`src/rtl/frame_sequencer_if.sv`:
```
// Bundle of the pixel stream, datapath control and object-report signals
// shared between the frame sequencer (master) and the pixel pipeline side (slave).
interface frame_sequencer_if;
   logic        in_valid;
   logic        in_ready;
   logic        out_valid;
   logic        out_ready;
   logic        pipe_en;
   logic [15:0] pipe_x;
   logic [15:0] pipe_y;
   logic [7:0]  pipe_obj_id;
   logic [15:0] obj_x_in;
   logic [15:0] obj_y_in;
   logic        rpt_valid;
   logic        rpt_ready;
   logic [7:0]  rpt_id;
   logic [15:0] rpt_x;
   logic [15:0] rpt_y;

   modport master (
      input  in_valid, out_ready, obj_x_in, obj_y_in, rpt_ready,
      output in_ready, out_valid, pipe_en, pipe_x, pipe_y, pipe_obj_id,
             rpt_valid, rpt_id, rpt_x, rpt_y
   );

   modport slave (
      output in_valid, out_ready, obj_x_in, obj_y_in, rpt_ready,
      input  in_ready, out_valid, pipe_en, pipe_x, pipe_y, pipe_obj_id,
             rpt_valid, rpt_id, rpt_x, rpt_y
   );
endinterface

```
`src/rtl/frame_sequencer.sv`:
```
// Frame sequencer: streams one frame of pixels through the pixel pipeline,
// flushes the pipeline's row buffers, then walks the object table and emits
// one coordinate report per non-background object.
module frame_sequencer #(
   parameter int FRAME_WIDTH  = 640,
   parameter int FRAME_HEIGHT = 480,
   parameter int LATENCY      = 643,
   parameter int MAX_OBJ      = 256,
   parameter int OBJ_LAT      = 1
) (
   input  logic              clk,
   input  logic              reset,
   input  logic              start,
   frame_sequencer_if.master bus,
   output logic              busy,
   output logic              done
);
   localparam int NPIX  = FRAME_WIDTH * FRAME_HEIGHT;
   localparam int TOTAL = NPIX + LATENCY;
   localparam int CNT_W = $clog2(TOTAL);
   localparam int LAT_W = (OBJ_LAT > 1) ? $clog2(OBJ_LAT) : 1;

   localparam logic [CNT_W-1:0] CNT_LAT      = CNT_W'(LATENCY);
   localparam logic [CNT_W-1:0] CNT_PIX_LAST = CNT_W'(NPIX - 1);
   localparam logic [CNT_W-1:0] CNT_END      = CNT_W'(TOTAL - 1);
   localparam logic [LAT_W-1:0] LAT_LAST     = LAT_W'(OBJ_LAT - 1);
   localparam logic [7:0]       ID_LAST      = 8'(MAX_OBJ - 1);
   localparam logic [15:0]      X_LAST       = 16'(FRAME_WIDTH - 1);
   localparam logic [15:0]      Y_LAST       = 16'(FRAME_HEIGHT - 1);

   // RD_FINISH is the final readout cycle carrying the done pulse, so a start
   // arriving alongside done is still seen outside IDLE and ignored.
   typedef enum logic [2:0] {
      S_IDLE,
      S_STREAM,
      S_FLUSH,
      S_RD_WAIT,
      S_RD_PRESENT,
      S_RD_FINISH
   } state_t;

   state_t           state, next_state;
   logic [CNT_W-1:0] issue_cnt;
   logic [LAT_W-1:0] lat_cnt;
   logic             pipe_en;
   logic             in_ready;
   logic [15:0]      pipe_x, pipe_y;
   logic [7:0]       pipe_obj_id;
   logic             rpt_valid;
   logic [7:0]       rpt_id;
   logic [15:0]      rpt_x, rpt_y;

   assign bus.pipe_en     = pipe_en;
   assign bus.in_ready    = in_ready;
   assign bus.out_valid   = pipe_en & (issue_cnt >= CNT_LAT);
   assign bus.pipe_x      = pipe_x;
   assign bus.pipe_y      = pipe_y;
   assign bus.pipe_obj_id = pipe_obj_id;
   assign bus.rpt_valid   = rpt_valid;
   assign bus.rpt_id      = rpt_id;
   assign bus.rpt_x       = rpt_x;
   assign bus.rpt_y       = rpt_y;
   assign busy            = (state != S_IDLE);

   // State register.
   always_ff @(posedge clk or posedge reset) begin
      if (reset) state <= S_IDLE;
      else       state <= next_state;
   end

   // Next-state decode plus the combinational enable/consume strobes.
   always_comb begin
      next_state = state;
      pipe_en    = 1'b0;
      in_ready   = 1'b0;
      case (state)
         S_IDLE: begin
            if (start) next_state = S_STREAM;
         end
         S_STREAM: begin
            // Only enable when downstream can take the pipeline's output.
            pipe_en  = bus.in_valid & bus.out_ready;
            in_ready = pipe_en;
            if (pipe_en && issue_cnt == CNT_PIX_LAST) next_state = S_FLUSH;
         end
         S_FLUSH: begin
            pipe_en = bus.out_ready;
            if (pipe_en && issue_cnt == CNT_END) next_state = S_RD_WAIT;
         end
         S_RD_WAIT: begin
            if (lat_cnt == LAT_LAST) next_state = S_RD_PRESENT;
         end
         S_RD_PRESENT: begin
            if (bus.rpt_ready) next_state = (rpt_id == ID_LAST) ? S_RD_FINISH : S_RD_WAIT;
         end
         S_RD_FINISH: begin
            next_state = S_IDLE;
         end
         default: next_state = S_IDLE;
      endcase
   end

   // Issue/raster counters, object walk and report registers.
   always_ff @(posedge clk or posedge reset) begin
      if (reset) begin
         issue_cnt   <= '0;
         lat_cnt     <= '0;
         pipe_x      <= '0;
         pipe_y      <= '0;
         pipe_obj_id <= '0;
         rpt_valid   <= 1'b0;
         rpt_id      <= '0;
         rpt_x       <= '0;
         rpt_y       <= '0;
         done        <= 1'b0;
      end else begin
         done <= 1'b0;
         case (state)
            S_IDLE: begin
               if (start) begin
                  issue_cnt <= '0;
                  pipe_x    <= '0;
                  pipe_y    <= '0;
               end
            end
            S_STREAM, S_FLUSH: begin
               if (pipe_en) begin
                  issue_cnt <= issue_cnt + CNT_W'(1);
                  if (pipe_x == X_LAST) begin
                     pipe_x <= '0;
                     pipe_y <= (pipe_y == Y_LAST) ? 16'd0 : pipe_y + 16'd1;
                  end else begin
                     pipe_x <= pipe_x + 16'd1;
                  end
                  if (state == S_FLUSH && issue_cnt == CNT_END) begin
                     pipe_obj_id <= 8'd1;
                     lat_cnt     <= '0;
                  end
               end
            end
            S_RD_WAIT: begin
               if (lat_cnt == LAT_LAST) begin
                  rpt_valid <= 1'b1;
                  rpt_id    <= pipe_obj_id;
                  rpt_x     <= bus.obj_x_in;
                  rpt_y     <= bus.obj_y_in;
               end else begin
                  lat_cnt <= lat_cnt + LAT_W'(1);
               end
            end
            S_RD_PRESENT: begin
               if (bus.rpt_ready) begin
                  rpt_valid <= 1'b0;
                  if (rpt_id == ID_LAST) begin
                     done <= 1'b1;
                  end else begin
                     pipe_obj_id <= pipe_obj_id + 8'd1;
                     lat_cnt     <= '0;
                  end
               end
            end
            default: ;
         endcase
      end
   end
endmodule

```
`src/flat_wrapper.sv`:
```
// flat-port wrapper written by rule: the top's interface ports become plain ports
module frame_sequencer_flat 
#(
   parameter int FRAME_WIDTH  = 640,
   parameter int FRAME_HEIGHT = 480,
   parameter int LATENCY      = 643,
   parameter int MAX_OBJ      = 256,
   parameter int OBJ_LAT      = 1
)
  (clk, reset, start, busy, done, bus_in_valid, bus_out_ready, bus_obj_x_in, bus_obj_y_in, bus_rpt_ready, bus_in_ready, bus_out_valid, bus_pipe_en, bus_pipe_x, bus_pipe_y, bus_pipe_obj_id, bus_rpt_valid, bus_rpt_id, bus_rpt_x, bus_rpt_y);
  frame_sequencer_if bus_i ();
  input  logic clk;
  input  logic reset;
  input  logic start;
  output logic busy;
  output logic done;
  input wire logic [$bits(bus_i.in_valid)-1:0] bus_in_valid;
  input wire logic [$bits(bus_i.out_ready)-1:0] bus_out_ready;
  input wire logic [$bits(bus_i.obj_x_in)-1:0] bus_obj_x_in;
  input wire logic [$bits(bus_i.obj_y_in)-1:0] bus_obj_y_in;
  input wire logic [$bits(bus_i.rpt_ready)-1:0] bus_rpt_ready;
  output wire logic [$bits(bus_i.in_ready)-1:0] bus_in_ready;
  output wire logic [$bits(bus_i.out_valid)-1:0] bus_out_valid;
  output wire logic [$bits(bus_i.pipe_en)-1:0] bus_pipe_en;
  output wire logic [$bits(bus_i.pipe_x)-1:0] bus_pipe_x;
  output wire logic [$bits(bus_i.pipe_y)-1:0] bus_pipe_y;
  output wire logic [$bits(bus_i.pipe_obj_id)-1:0] bus_pipe_obj_id;
  output wire logic [$bits(bus_i.rpt_valid)-1:0] bus_rpt_valid;
  output wire logic [$bits(bus_i.rpt_id)-1:0] bus_rpt_id;
  output wire logic [$bits(bus_i.rpt_x)-1:0] bus_rpt_x;
  output wire logic [$bits(bus_i.rpt_y)-1:0] bus_rpt_y;
  assign bus_i.in_valid = bus_in_valid;
  assign bus_i.out_ready = bus_out_ready;
  assign bus_i.obj_x_in = bus_obj_x_in;
  assign bus_i.obj_y_in = bus_obj_y_in;
  assign bus_i.rpt_ready = bus_rpt_ready;
  assign bus_in_ready = bus_i.in_ready;
  assign bus_out_valid = bus_i.out_valid;
  assign bus_pipe_en = bus_i.pipe_en;
  assign bus_pipe_x = bus_i.pipe_x;
  assign bus_pipe_y = bus_i.pipe_y;
  assign bus_pipe_obj_id = bus_i.pipe_obj_id;
  assign bus_rpt_valid = bus_i.rpt_valid;
  assign bus_rpt_id = bus_i.rpt_id;
  assign bus_rpt_x = bus_i.rpt_x;
  assign bus_rpt_y = bus_i.rpt_y;
  frame_sequencer #(.FRAME_WIDTH(FRAME_WIDTH), .FRAME_HEIGHT(FRAME_HEIGHT), .LATENCY(LATENCY), .MAX_OBJ(MAX_OBJ), .OBJ_LAT(OBJ_LAT)) u_core (.clk(clk), .reset(reset), .start(start), .bus(bus_i), .busy(busy), .done(done));
endmodule
```
`config.mk`:
```
export PLATFORM = asap7
export DESIGN_NAME = frame_sequencer_flat
export DESIGN_NICKNAME = d
export VERILOG_FILES = /design/src/rtl/frame_sequencer_if.sv /design/src/rtl/frame_sequencer.sv /design/src/flat_wrapper.sv
export SDC_FILE = /design/constraint.sdc
export NUM_CORES = 1
export LEC_CHECK = 0
export BUFFER_PORTS_ARGS = -buffer_cell BUFx2_ASAP7_75t_R
export CAP_MARGIN = 20
export CORE_MARGIN = 1.2
export CORE_UTILIZATION = 40
export CORNER = TC
export CTS_BUF_LIST = BUFx4_ASAP7_75t_R
export DETAILED_ROUTE_END_ITERATION = 7
export HOLD_SLACK_MARGIN = 3.0
export PLACE_DENSITY = 0.59
export SLEW_MARGIN = 20
export SYNTH_ARGS = -nofsm -noshare
export SYNTH_HDL_FRONTEND = slang
export SYNTH_SLANG_ARGS = --single-unit
```
`constraint.sdc`:
```
# times in ps, capacitances in fF
create_clock -name clk -period 900 [get_ports clk]
set_clock_uncertainty 15 [all_clocks]
set_input_delay 90 -clock clk [delete_from_list [all_inputs] [get_ports clk]]
set_output_delay 90 -clock clk [all_outputs]
set_load 2 [all_outputs]
```
# ---- Word-level counts from Yosys, hierarchy flattened
# Index checks and enable logic that the tools add are counted.
dict set report classes {
  n_mux 37
  n_eq_ne 18
  mul 0
  shifts 0
  order_cmp 1
  n_reduce_logical 17
  bitwise 3
  n_div 0
  addsub 5
}
# operator n
set op_table {}
lappend op_table {{2-to-1 mux 16 bit} 6}
lappend op_table {{case mux 16 bit (2 select lines)} 2}
lappend op_table {{== test 19 bit (second input constant)} 2}
lappend op_table {{2-to-1 mux 19 bit} 2}
lappend op_table {{case mux 19 bit (2 select lines)} 1}
lappend op_table {{adder 16 x 1 -> 16 bit (second input constant)} 2}
lappend op_table {{2-to-1 mux 8 bit} 4}
lappend op_table {{adder 19 x 1 -> 19 bit (second input constant)} 1}
lappend op_table {{greater-or-equal comparator 19 x 10 -> 1 bit (second input constant)} 1}
lappend op_table {{2-to-1 mux 3 bit} 6}
lappend op_table {{== test 16 x 10 -> 1 bit (second input constant)} 1}
lappend op_table {{== test 16 x 9 -> 1 bit (second input constant)} 1}
lappend op_table {{case mux 8 bit (2 select lines)} 1}
lappend op_table {{case mux 3 bit (5 select lines)} 1}
lappend op_table {{AND reduction 5 bit} 3}
lappend op_table {{2-to-1 mux 1 bit} 11}
lappend op_table {{!= test 2 x 1 -> 1 bit (second input constant)} 5}
lappend op_table {{adder 8 x 1 -> 8 bit (second input constant)} 1}
lappend op_table {{== test 8 bit (second input constant)} 1}
lappend op_table {{!= test 2 bit (second input constant)} 4}
lappend op_table {{== test 3 x 2 -> 1 bit (second input constant)} 2}
lappend op_table {{AND reduction 3 bit} 2}
lappend op_table {{nonzero test 2 bit} 3}
lappend op_table {{nonzero test 3 bit} 2}
lappend op_table {{12 further kinds} 16}
dict set report totals {
  rom_bits 0
  out_inout_bits 86
  ram_bits 0
  latch_bits 0
  regBits 105
  n_memories 0
  wordCells 92
}

# ---- Logic depth before layout (Yosys ltp)
# Gate-level depths: netlist (run 1).
dict set report logic_depth {
  depth_word 5
  mapped_depth 9
  depth_no_buf 6
}

# ---- Worst setup path after synthesis (run 1)
# Ideal clock, no wire load.
dict set report synth_timing {
  path_type {reg-to-reg}
  from {register u_core.issue_cnt[1]}
  to {register u_core.issue_cnt[17]}
  period_less_slack_ps 389.8
  t_arrival_ps 367.0
  stages_incl_launch_ff 8
  path_slack_ps 510.2
  path_buffers 1
  setup_time_ps 7.7
  path_cell_list {DFFASRHQNx1 -> OR4x1 -> OR5x1 -> OR5x1 -> BUFx6f -> OR4x1 -> OR5x1 -> AND3x2}
}
dict set report synth_via {
  elab_chain_len 3
}
# item line
set synth_rtl {}
lappend synth_rtl {{start: declaration} frame_sequencer.sv:43} ;# logic [CNT_W-1:0] issue_cnt;
lappend synth_rtl {{start signal: assignment} frame_sequencer.sv:128} ;# issue_cnt <= issue_cnt + CNT_W'(1);
lappend synth_rtl {{adder 19 x 1 -> 19 bit} frame_sequencer.sv:128}
lappend synth_rtl {{2-to-1 mux 19 bit} frame_sequencer.sv:127} ;# if (pipe_en) begin
lappend synth_rtl {{case mux 19 bit (2 select lines)} frame_sequencer.sv:118} ;# case (state)
# Every way passes these cells. The select of a mux whose other input is x is not followed.
# A chain may end at the register's enable or synchronous reset.

# ---- Worst setup path after layout (run 1)
dict set report layout_timing {
  from {register u_core.state[0]}
  to {output port bus_pipe_en}
}
dict set report layout_via {
  elab_chain_len 2
}
# item line
set layout_rtl {}
lappend layout_rtl {{start: declaration} frame_sequencer.sv:42} ;# state_t state, next_state;
lappend layout_rtl {{start signal: assignment} frame_sequencer.sv:68} ;# else state <= next_state;
lappend layout_rtl {{== test 3 x 2 -> 1 bit or == test 3 x 1 -> 1 bit (tied branches)} frame_sequencer.sv:76} ;# case (state)
lappend layout_rtl {{case mux 1 bit (2 select lines) *} frame_sequencer.sv:76}
lappend layout_rtl {{end: declaration} flat_wrapper.sv:24} ;# output wire logic [$bits(bus_i.pipe_en)-1:0] bus_pipe_en;
# Mark *: on every way between the ends. The rest lies on a longest branch, timed or not.

==> results of run 1 <==
-- worst min path at each step --
stage / to / start / slack (ps) / cells past startpoint
2_1_floorplan: u_core.bus.pipe_x[3]$_DFFE_PP0P_ / u_core.bus.pipe_x[3]$_DFFE_PP0P_ / 45 / 1
3_3_place_gp: u_core.bus.pipe_x[3]$_DFFE_PP0P_ / u_core.bus.pipe_x[3]$_DFFE_PP0P_ / 48 / 1
3_5_place_dp: u_core.bus.pipe_x[3]$_DFFE_PP0P_ / u_core.bus.pipe_x[3]$_DFFE_PP0P_ / 48 / 1
4_1_cts: u_core.done$_DFF_PP0_ / bus_rpt_ready / 21 / 2
5_1_grt: u_core.done$_DFF_PP0_ / bus_rpt_ready / 21 / 2
6_report: u_core.done$_DFF_PP0_ / bus_rpt_ready / 24 / 2
-- cells by family (layout without fill, tap and decap cells) --
family	Yosys count	count (layout)	share of synthesized area
AND/OR/NAND/NOR	203	203	0.2357
other	1	104	0.0005452
XOR/XNOR	16	16	0.03198
AO/OA/AOI/OAI	122	122	0.1610
buffers and inverters	125	241	0.07941
flip-flops	104	104	0.4914
-- layout by cell type (no fill, tap or decap), types with 4 or more instances in the layout --
master and n:
OA211x2 5, AND4x1 7, AND2x2 24, TIEHIx1 104, XOR2x2 7, XNOR2x2 9, OAI21x1 24, OR4x1 20
OR5x1 14, NAND2x1 27, BUFx2 123, AND3x1 23, NOR2x1 10, AO21x1 24, OA21x2 55, INVx1 98
AOI21x1 9, BUFx4 10, AND5x1 4, OR2x2 46, OR3x1 24, DFFASRHQNx1 104
-- through the flow --
step	instances	hold slack (ps)	power, mW	worst slack (ps)
2_1_floorplan	674	44.65	0.4063	510.2
3_3_place_gp	876	48.12	0.4612	488.7
3_5_place_dp	876	47.82	0.4641	480.5
4_1_cts	892	21.01	0.5372	455.7
5_1_grt	892	20.92	0.5557	442.1
6_report	892	23.76	0.5328	458.4
-- routing by layer --
metal  up-vias  part of all wire  GRT usage
M5           0             0.026    0.02095
M3         308              0.46     0.1402
M2        3314              0.44     0.1875
M1        2206                 -          -
M7           -                 0          0
M6           0                 0          0
M4          56             0.072    0.01793
-- power breakdown --
part	total [mW]	internal [mW]	switching [mW]
Combinational	0.261	0.120	0.140
Sequential	0.198	0.167	0.0301
Clock	0.0745	0.0246	0.0499
-- worst reg2reg max path, delay by kind of cell (launching register included) --
family                    cells  stage delay, ps
DFF                           1              89
xor gates and xnor gates      1              39
and+or+nand+nor               5             267
-- state kept, by name, summed over array words and instances (netlist names) --
| register | count |
|---|---|
| u_core.bus.pipe_y | 16 |
| u_core.bus.rpt_id | 8 |
| u_core.state | 3 |
| u_core.issue_cnt | 19 |
| u_core.bus.rpt_valid | 1 |
| u_core.bus.rpt_x | 16 |
| u_core.bus.rpt_y | 16 |
| u_core.bus.pipe_x | 16 |
| u_core.done | 1 |
| u_core.bus.pipe_obj_id | 8 |
-- layout make-up --
class,count,area share
sequential,104,0.4073
multi-input combinational,341,0.3553
timing repair buffer,126,0.09535
tie,104,0.04700
inverter,99,0.04504
tap,102,0.03073
clock buffer,10,0.01054
clock inverter,6,0.008736
==> impl_results.md, run 1 <==
- DIE HEIGHT: 16.56 um
- Yosys top cell by area: DFFASRHQNx1
- Pre-Repair DR Iteration Count: 4
- DP Area: 94.93 um2
- IO Pins: 124
- Post-synth ARST share: 1.000
- M3 WL post-DR: 784 um
- Most frequent cell after synthesis: DFFASRHQNx1
- Yosys top cell area share: 0.4914
- Critical Path Stages: 5
- Final cycle utilization of the critical path: 0.4906
- Pwr dens: 5504 nW/um2
- First-pass GRT wire length: 2755 um
- Worst path buffer plus inverter count: 3
- GPL Wtd Cong: 0.5423
- Outcome: complete, no violations
- CP required: 795 ps
- Vias/cell: 6.596
- Worst r2r dst: u_core.issue_cnt[14]$_DFFE_PP0P_
- CTS clk-pin slew, worst paths: 32 ps
- Share of cells above drive strength 1: 0.3671
- CTS tree: done
- Synth top cells by count: 104 x DFFASRHQNx1, 99 x INVx1, 55 x OA21x2
- Worst skew pair latency: 69 ps
- Initial drt markers: 145
- LEAKAGE: 69.76 nW
- Sequential cell area: 39.42 um2
- Final ANT Viol Nets: 0
- Yosys warning total: 1
- CP top delay family: buffers and inverters
- Vias in the first global route: 5,394
- Hold_buf cts: 0
- Final Cell Area: 96.80 um2
- Setup CP Type: register to output port
- Achievable Freq: 2265 MHz
- GR Overflow Total: 0
- Synth area leaders: DFFASRHQNx1 49%, OA21x2 7.0%, INVx1 5.4%
- Worst hold path class: input port to register
- Distinct cells, synth: 28
- Max FO, Critical Path: 10
- Gr usage total: 0.07476
- Post-Route WL: 1706 um
- Setup TNS: 0 ps
- Worst setup path endpoint: bus_pipe_en
- Synthesized instance count: 571
- Critical R2R Launch: u_core.issue_cnt[0]$_DFFE_PP0P_
- Sequential-to-total area share from yosys stat: 0.4914
- Peak VDD IR: 1.598 mV
- Clock sinks: 104
- Worst Tran Pin Value: 213.7 ps
- Setup Viol. Count Final: 0
- Reg2Reg Depth: 6
- Via count: 5,884
- Critical Path Start Type: register
- Antenna Diode Count: 0
- Slowest cell delay on critical path: 98 ps
- Crit path from: u_core.state[0]$_DFFE_PP0P_
- Syn Area/Cell: 0.1405 um2
- Fin util: 0.4988
- Main synth FF type: DFFASRHQNx1
- M2 WL: 752 um
- CTS HTree Levels: 3
- R2r setup slk: 476 ps
- Hold Vio Cnt, Final: 0
- Total setup buffers inserted after CTS: 0
- Die area: 274.3 um2
- Max Cap Viol: 0
- Fillcell total: 1,035
- Clock Tree Buf Depth: 2
- Crit path DAT: 337 ps
- NumNets Final: 823
- Max transition margin: 0.3322
- Worst path most repeated cell: INVx1
- Final Slew Violations: 0
- CP cell instances: INVx1 -> AND3x1 -> OAI21x1 -> INVx1 -> BUFx2
- WL/cell: 1.913 um
- Synth Cell Area: 80.23 um2
- Synthesis-stage register bit count: 104
- Largest net degree at the start of global routing: 61
- Area delta synth->final: 20.64%
- Slowest CP cell: DFFASRHQNx1
- Core area: 194.1 um2
- Num rows: 51
- Die Wd: 16.56 um
- CTS Buf Count: 9
- Area of the multi-input gates: 34.39 um2
- Post-layout min period: 441.6 ps
- IO Port Bufs: 123
- RSZ-0062 raised after global routing: false
- Hpwl dp: 1241 um
- Root Buffer: BUFx4
- WL M4: 123 um
- Initial Util: 0.4134
- CTS resizes: 0
- Crit end category: output port
- DRC errors left: 0
Power figures use the tool's default switching activity.
==> run 2, diff against run 1 <==
Settings changed: ABC_AREA set to 1.
Clock period 900 ps to 440 ps, I/O delays scaled along.
==> run 2 against run 1 <==
Sequential cell count unchanged. Worst hold slack worse by 18 ps. Sequential share of layout area down 7.2 points. Critical path depth up 3. Final cell count up 26%. Area after synthesis up 19%. Setup slack worse by 410 ps. Critical path type is now register to register. Largest cell class is now multi-input combinational cells. Highest routed layer unchanged.
==> impl_results.md, run 2 <==
- Outcome: complete, no violations (unchanged)
- Synthesized instance count: 722 (was 571)
- Crit path DAT: 419 ps (was 337 ps)
- Distinct cells, synth: 27 (was 28)
- Vias in the first global route: 6,401 (was 5,394)
- R2r setup slk: 53 ps (was 476 ps)
- Pwr dens: 4236 nW/um2 (was 5504 nW/um2)
- Core area: 232.7 um2 (was 194.1 um2)
- Clock sinks: 104 (unchanged)
- Sequential-to-total area share from yosys stat: 0.4119 (was 0.4914)
- CTS resizes: 0 (unchanged)
- Max Cap Viol: 0 (unchanged)
- GR Overflow Total: 0 (unchanged)
- Antenna Diode Count: 0 (unchanged)
- Hpwl dp: 1421 um (was 1241 um)
- Worst hold path class: input port to register (unchanged)
- Area of the multi-input gates: 48.20 um2 (was 34.39 um2)
- Yosys top cell by area: DFFASRHQNx1 (unchanged)
- Highest Signal Layer: M5 (unchanged)
- RSZ-0062 raised after global routing: false (unchanged)
- Largest Register: u_core.issue_cnt (unchanged)
- Share of cells above drive strength 1: 0.2877 (was 0.3671)
- Largest register FFs: 19 (unchanged)
- Initial drt markers: 132 (was 145)
- Yosys top cell area share: 0.4119 (was 0.4914)
- Max FO, Critical Path: 17 (was 10)
- NumNets Final: 1,048 (was 823)
- Clock power frac: 0.303 (was 0.140)
- Setup CP Type: register to register (was register to output port)
- Slowest CP cell: DFFASRHQNx1 (unchanged)
- Peak VDD IR: 1.756 mV (was 1.598 mV)
- Final ANT Viol Nets: 0 (unchanged)
- DRC errors left: 0 (unchanged)
- Slowest cell delay on critical path: 100 ps (was 98 ps)
- Critical Path Start Type: register (unchanged)
- Worst setup path endpoint: u_core.bus.pipe_y[10]$_DFFE_PP0P_ (was bus_pipe_en)
- Gr usage total: 0.07558 (was 0.07476)
- Total setup buffers inserted after CTS: 0 (unchanged)
- LEAKAGE: 95.67 nW (was 69.76 nW)
- Max transition margin: 0.3453 (was 0.3322)
- Most frequent cells in the layout: 192 x BUFx2, 119 x NOR2x1, 117 x INVx1 (was 123 x BUFx2, 104 x DFFASRHQNx1, 104 x TIEHIx1)
- Post-synth ARST share: 1.000 (unchanged)
- Crit end category: register (was output port)
- M2 WL: 885 um (was 752 um)
- Via count: 6,928 (was 5,884)
- Hold_buf cts: 69 (was 0)
- Combinational share of power: 0.260 (was 0.489)
- Post-route insts no fill: 1,127 (was 892)
- Fin util: 0.5056 (was 0.4988)
- Pre-Repair DR Iteration Count: 3 (was 4)
- M3 WL post-DR: 888 um (was 784 um)
- Flop pwr share: 0.437 (was 0.371)
- Sw Share: 0.3824 (was 0.4139)
- Die area: 319.3 um2 (was 274.3 um2)
- Synthesis-stage register bit count: 104 (unchanged)
- Post-Route WL: 1968 um (was 1706 um)
- CTS clk-pin slew, worst paths: 33 ps (was 32 ps)
- CP cell instances: NAND2x2 -> NOR2x2 -> NOR2x2 -> BUFx3 -> AOI21x1 -> NOR2x1 -> INVx1 -> OAI21x1 (was INVx1 -> AND3x1 -> OAI21x1 -> INVx1 -> BUFx2)
- Worst skew pair latency: 68 ps (was 69 ps)
- Worst Tran Pin Value: 209.5 ps (was 213.7 ps)
- Yosys warning total: 1 (unchanged)
- Main synth FF type: DFFASRHQNx1 (unchanged)
- Sequential cell area: 39.42 um2 (unchanged)
- Synth area leaders: DFFASRHQNx1 41%, NOR2x1 11%, OAI21x1 9.3% (was DFFASRHQNx1 49%, OA21x2 7.0%, INVx1 5.4%)
- CTS Buf Count: 9 (unchanged)
- Most common cell after layout, fill and taps aside: BUFx2 (unchanged)
- Die Wd: 17.87 um (was 16.56 um)
- Synth Cell Area: 95.72 um2 (was 80.23 um2)
- Initial Util: 0.4113 (was 0.4134)
- Setup TNS: 0 ps (unchanged)
- WL/cell: 1.746 um (was 1.913 um)
- Vias/cell: 6.147 (was 6.596)
- GPL Wtd Cong: 0.5470 (was 0.5423)
- Int Pwr: 0.3077 mW (was 0.3122 mW)
- First-pass GRT wire length: 3205 um (was 2755 um)
- Area delta synth->final: 22.92% (was 20.64%)
- Psw: 0.1906 mW (was 0.2205 mW)
- Final Slew Violations: 0 (unchanged)
- IO Port Bufs: 123 (unchanged)
- CTS tree: done (unchanged)
- Num rows: 56 (was 51)
- Hold Vio Cnt, Final: 0 (unchanged)
- Root Buffer: BUFx4 (unchanged)
- Largest net degree at the start of global routing: 83 (was 61)
- Setup Viol. Count Final: 0 (unchanged)
- Post-layout min period: 387.3 ps
- IO Pins: 124 (unchanged)
- Syn Area/Cell: 0.1326 um2 (was 0.1405 um2)
- Worst path most repeated cell: NOR2x2 (was INVx1)
- CP required: 472 ps (was 795 ps)
- WL M4: 140 um (was 123 um)
- Achievable Freq: 2582 MHz
- Post-placement cell count: 1,042 (was 876)
- Final cycle utilization of the critical path: 0.8803
- Crit path from: u_core.state[1]$_DFFE_PP0P_ (was u_core.state[0]$_DFFE_PP0P_)
- Reg2Reg Depth: 8 (was 6)
- Worst r2r dst: u_core.bus.pipe_y[10]$_DFFE_PP0P_ (was u_core.issue_cnt[14]$_DFFE_PP0P_)
- DIE HEIGHT: 17.87 um (was 16.56 um)
- CTS HTree Levels: 3 (unchanged)
- Critical R2R Launch: u_core.state[1]$_DFFE_PP0P_ (was u_core.issue_cnt[0]$_DFFE_PP0P_)
- Fillcell total: 1,329 (was 1,035)
- Synth top cells by count: 119 x INVx1, 119 x NOR2x1, 104 x DFFASRHQNx1 (was 104 x DFFASRHQNx1, 99 x INVx1, 55 x OA21x2)
- Clock Tree Buf Depth: 2 (unchanged)
-- run 2: cell types whose count changed in the layout (fill, tap and decap cells not counted), moves of 13 or more --
cell	previous run	this run
OR3x1	24	3
BUFx2	123	192
OR4x1	20	3
OR2x2	46	0
AO21x1	24	55
NAND2x1	27	61
INVx1	98	117
OAI21x1	24	76
OA21x2	55	12
NOR2x1	10	119
NAND3x1	1	14
AOI21x1	9	24
XOR2x2	7	21
-- run 2: power by group through the flow --
| stage | logic, mW | registers, mW | clock network (mW) |
|---|---|---|---|
| after floorplan | 0.0992 | 0.220 | 0 |
| after global placement | 0.119 | 0.225 | 0 |
| after detailed placement | 0.120 | 0.224 | 0 |
| after CTS | 0.130 | 0.218 | 0.154 |
| after global routing | 0.137 | 0.220 | 0.162 |
| final | 0.130 | 0.218 | 0.151 |
-- run 2: cells by family (layout without fill, tap and decap cells) --
| family | Yosys count | in the layout | synth area share |
|---|---|---|---|
| XOR/XNOR | 24 | 24 | 0.04021 |
| flip-flops | 104 | 104 | 0.4119 |
| AO/OA/AOI/OAI | 171 | 171 | 0.1892 |
| buffers and inverters | 151 | 341 | 0.08408 |
| AND/OR/NAND/NOR | 271 | 271 | 0.2742 |
| other | 1 | 104 | 0.0004570 |
-- run 2: per-layer routing --
layer  GRT usage  vias to the layer above
M1             -                     2737
M2        0.1933                     3841
M3        0.1407                      296
M4       0.01687                       54
M5       0.02047                        0
M6             0                        0
M7             0                        -
-- run 2: through the flow --
| step | worst slack [ps] | area, um2 | power, mW | hold WS (ps) |
|---|---|---|---|---|
| 2_1_floorplan | 104.4 | 100.2 | 0.3193 | 31.34 |
| 3_3_place_gp | 63.19 | 111.0 | 0.3438 | 48.04 |
| 3_5_place_dp | 59.68 | 111.0 | 0.3442 | 47.68 |
| 4_1_cts | 54.08 | 117.7 | 0.5030 | 4.059 |
| 5_1_grt | 35.04 | 117.7 | 0.5184 | 3.346 |
| 6_report | 52.68 | 117.7 | 0.4984 | 6.112 |
-- run 2: layout make-up --
type,count,share of cell area
clock buffer,9,0.007807
clock inverter,7,0.005824
inverter,120,0.04511
multi-input combinational,466,0.4097
sequential,104,0.3351
tap,112,0.02776
tie,104,0.03866
timing repair buffer,205,0.1301
-- run 2: worst min path at each step --
stage / to / slack [ps] / cells after the start / from
5_1_grt: u_core.bus.rpt_x[9]$_DFFE_PP0P_ / 3 / 4 / bus_obj_x_in[9]
4_1_cts: u_core.state[1]$_DFFE_PP0P_ / 4 / 4 / bus_out_ready
2_1_floorplan: u_core.done$_DFF_PP0_ / 31 / 1 / bus_rpt_ready
3_5_place_dp: u_core.bus.pipe_y[4]$_DFFE_PP0P_ / 48 / 1 / u_core.bus.pipe_y[4]$_DFFE_PP0P_
3_3_place_gp: u_core.bus.pipe_y[3]$_DFFE_PP0P_ / 48 / 1 / u_core.bus.pipe_y[3]$_DFFE_PP0P_
6_report: u_core.state[1]$_DFFE_PP0P_ / 6 / 4 / bus_out_ready
-- run 2: worst max-delay path: cells and delay by family, from the launching register on --
family,cells,cell delay [ps]
AND/OR/NAND/NOR,4,89
AO/OA/AOI/OAI,2,52
buffers and inverters,2,98
flip-flops,1,100
==> run 3, diff against run 2 <==
Settings changed: ABC_AREA 1 to not set, ABC_CLOCK_PERIOD_IN_PS set to 440, CORE_UTILIZATION 40 to 35, PLACE_DENSITY 0.59 to 0.53.
==> run 3 against run 2 <==
Clock-buffer cell count unchanged. Largest cell class is now sequential cells. Fmax shrank 5.1%. Sequential power increased by 83%. Global-route usage fell by 0.66 points. Final cell count is 16% lower. Total power is 120% higher.
==> impl_results.md, run 3 (same netlist as run 1, synthesis figures left out) <==
- Int Pwr: 0.6459 mW (was 0.3077 mW)
- Core area: 223.7 um2 (was 232.7 um2)
- Vias/cell: 6.378 (was 6.147)
- Setup CP Type: register to register (unchanged)
- CTS HTree Levels: 3 (unchanged)
- LEAKAGE: 73.24 nW (was 95.67 nW)
- Most frequent cells in the layout: 161 x BUFx2, 104 x DFFASRHQNx1, 104 x TIEHIx1 (was 192 x BUFx2, 119 x NOR2x1, 117 x INVx1)
- Initial Util: 0.3586 (was 0.4113)
- Antenna Diode Count: 0 (unchanged)
- M3 WL post-DR: 796 um (was 888 um)
- CTS tree: done (unchanged)
- CTS clk-pin slew, worst paths: 33 ps (about the same)
- Flop pwr share: 0.363 (was 0.437)
- Gr usage total: 0.06900 (was 0.07558)
- Most common cell after layout, fill and taps aside: BUFx2 (unchanged)
- Largest Register: u_core.issue_cnt (unchanged)
- Die Wd: 17.54 um (was 17.87 um)
- Total setup buffers inserted after CTS: 0 (unchanged)
- Combinational share of power: 0.501 (was 0.260)
- Fin util: 0.4485 (was 0.5056)
- Largest register FFs: 19 (unchanged)
- Hold Vio Cnt, Final: 0 (unchanged)
- Final Slew Violations: 0 (unchanged)
- Max transition margin: 0.3323 (was 0.3453)
- Critical Path Start Type: register (unchanged)
- GR Overflow Total: 0 (unchanged)
- Worst hold path class: input port to register (unchanged)
- Area delta synth->final: 25.06% (was 22.92%)
- IO Port Bufs: 123 (unchanged)
- First-pass GRT wire length: 2762 um (was 3205 um)
- RSZ-0062 raised after global routing: false (unchanged)
- NumNets Final: 867 (was 1,048)
- Setup TNS: 0 ps (unchanged)
- Sw Share: 0.4136 (was 0.3824)
- Clock power frac: 0.136 (was 0.303)
- Max FO, Critical Path: 7 (was 17)
- Largest net degree at the start of global routing: 59 (was 83)
- IO Pins: 124 (unchanged)
- WL M4: 152 um (was 140 um)
- Post-Route WL: 1770 um (was 1968 um)
- Worst skew pair latency: 69 ps (was 68 ps)
- Psw: 0.4557 mW (was 0.1906 mW)
- Vias in the first global route: 5,467 (was 6,401)
- Via count: 6,021 (was 6,928)
- Clock sinks: 104 (unchanged)
- Initial drt markers: 70 (was 132)
- GPL Wtd Cong: 0.5440 (was 0.5470)
- Pre-Repair DR Iteration Count: 3 (unchanged)
- Peak VDD IR: 3.035 mV (was 1.756 mV)
- Share of cells above drive strength 1: 0.4005 (was 0.2877)
- Outcome: complete, no violations (unchanged)
- Pwr dens: 10,980 nW/um2 (was 4236 nW/um2)
- DRC errors left: 0 (unchanged)
- Worst Tran Pin Value: 213.7 ps (was 209.5 ps)
- Clock Tree Buf Depth: 2 (unchanged)
- M2 WL: 780 um (was 885 um)
- Crit end category: register (unchanged)
- CP required: 475 ps (was 472 ps)
- Root Buffer: BUFx4 (unchanged)
- Post-layout min period: 408.0 ps (was 387.3 ps)
- Fillcell total: 1,163 (was 1,329)
- Max Cap Viol: 0 (unchanged)
- CTS Buf Count: 9 (unchanged)
- Sequential cell area: 39.42 um2 (unchanged)
- Final cycle utilization of the critical path: 0.9273 (was 0.8803)
- Crit path DAT: 443 ps (was 419 ps)
- Setup Viol. Count Final: 0 (unchanged)
- Hpwl dp: 1274 um (was 1421 um)
- Final ANT Viol Nets: 0 (unchanged)
- Die area: 307.7 um2 (was 319.3 um2)
- Area of the multi-input gates: 34.39 um2 (was 48.20 um2)
- WL/cell: 1.875 um (was 1.746 um)
- Num rows: 55 (was 56)
- DIE HEIGHT: 17.54 um (was 17.87 um)
- Achievable Freq: 2451 MHz (was 2582 MHz)
==> run 3: changes by cell type in the layout (fill, tap and decap cells not counted), sizes merged, moves of 17 or more <==
cell,previous run,this run
OA21,12,55
NAND2,66,27
AO21,59,24
INV,127,105
OAI21,76,24
NOR2,124,10
OR3,3,24
OR2,0,46
BUF,214,179
OR4,3,20
==> run 3: worst max-delay path, cell delays in order, from the launching register on <==
cell and delay [ps]:
DFFASRHQNx1 77, OR4x1 52, OR5x1 59, OR5x1 74
OR4x1 55, XOR2x2 38, AND2x2 19
==> run 3: final cells by class <==
class | count | share of cell area
timing repair buffer | 170 | 0.1254
clock inverter | 7 | 0.009009
multi-input combinational | 341 | 0.3428
tap | 110 | 0.03197
sequential | 104 | 0.3929
inverter | 99 | 0.04345
tie | 104 | 0.04534
clock buffer | 9 | 0.009154
==> run 3: worst paths after layout <==
| check | from | to | slack (ps) | cells past startpoint |
|---|---|---|---|---|
| hold / removal | bus_obj_y_in[1] | u_core.bus.rpt_y[1]$_DFFE_PP0P_ | 9 | 4 |
| setup reg to reg | u_core.issue_cnt[2]$_DFFE_PP0P_ | u_core.issue_cnt[14]$_DFFE_PP0P_ | 32 | 6 |
| hold reg to reg | u_core.bus.pipe_y[3]$_DFFE_PP0P_ | u_core.bus.pipe_y[3]$_DFFE_PP0P_ | 47 | 1 |
| min in group asynchronous | reset | u_core.bus.rpt_y[7]$_DFFE_PP0P_ | 17 | 4 |
| setup / recovery | u_core.issue_cnt[2]$_DFFE_PP0P_ | u_core.issue_cnt[14]$_DFFE_PP0P_ | 32 | 6 |
| max in group asynchronous | reset | u_core.bus.pipe_x[15]$_DFFE_PP0P_ | 278 | 5 |
==> run 3: metrics by stage <==
step | area, um2 | power, mW | std cells | setup slack, ps | hold WS [ps]
2_1_floorplan | 84.74 | 0.8309 | 674 | 50.25 | 30.63
3_3_place_gp | 95.75 | 0.9541 | 890 | 40.49 | 47.27
3_5_place_dp | 95.75 | 0.9572 | 890 | 39.10 | 48.17
4_1_cts | 100.2 | 1.111 | 942 | 34.16 | 5.713
5_1_grt | 100.3 | 1.151 | 944 | 21.60 | 3.310
6_report | 100.3 | 1.102 | 944 | 32.00 | 9.262
==> run 3: metal layers <==
layer  vias to the layer above  share of wire  global-route usage
M6                           0              0                   0
M7                           -              0                   0
M4                          47          0.086             0.02174
M3                         290           0.45              0.1248
M2                        3390           0.44              0.1757
M5                           0          0.023             0.01816
M1                        2294              -                   -
==> run 3: power groups by stage <==
stage               registers (mW)  logic, mW  clock network [mW]
floorplan                    0.389      0.442                   0
CTS                          0.400      0.557               0.154
global route                 0.406      0.583               0.162
finish                       0.400      0.552               0.150
detailed placement           0.408      0.549                   0
global placement             0.407      0.547                   0
==> run 3: timing repair <==
action                     4_1_cts  5_1_grt
resized for setup                0        0
hold buffers                    36        2
setup endpoints to repair        0        0
hold endpoints to repair        80        2
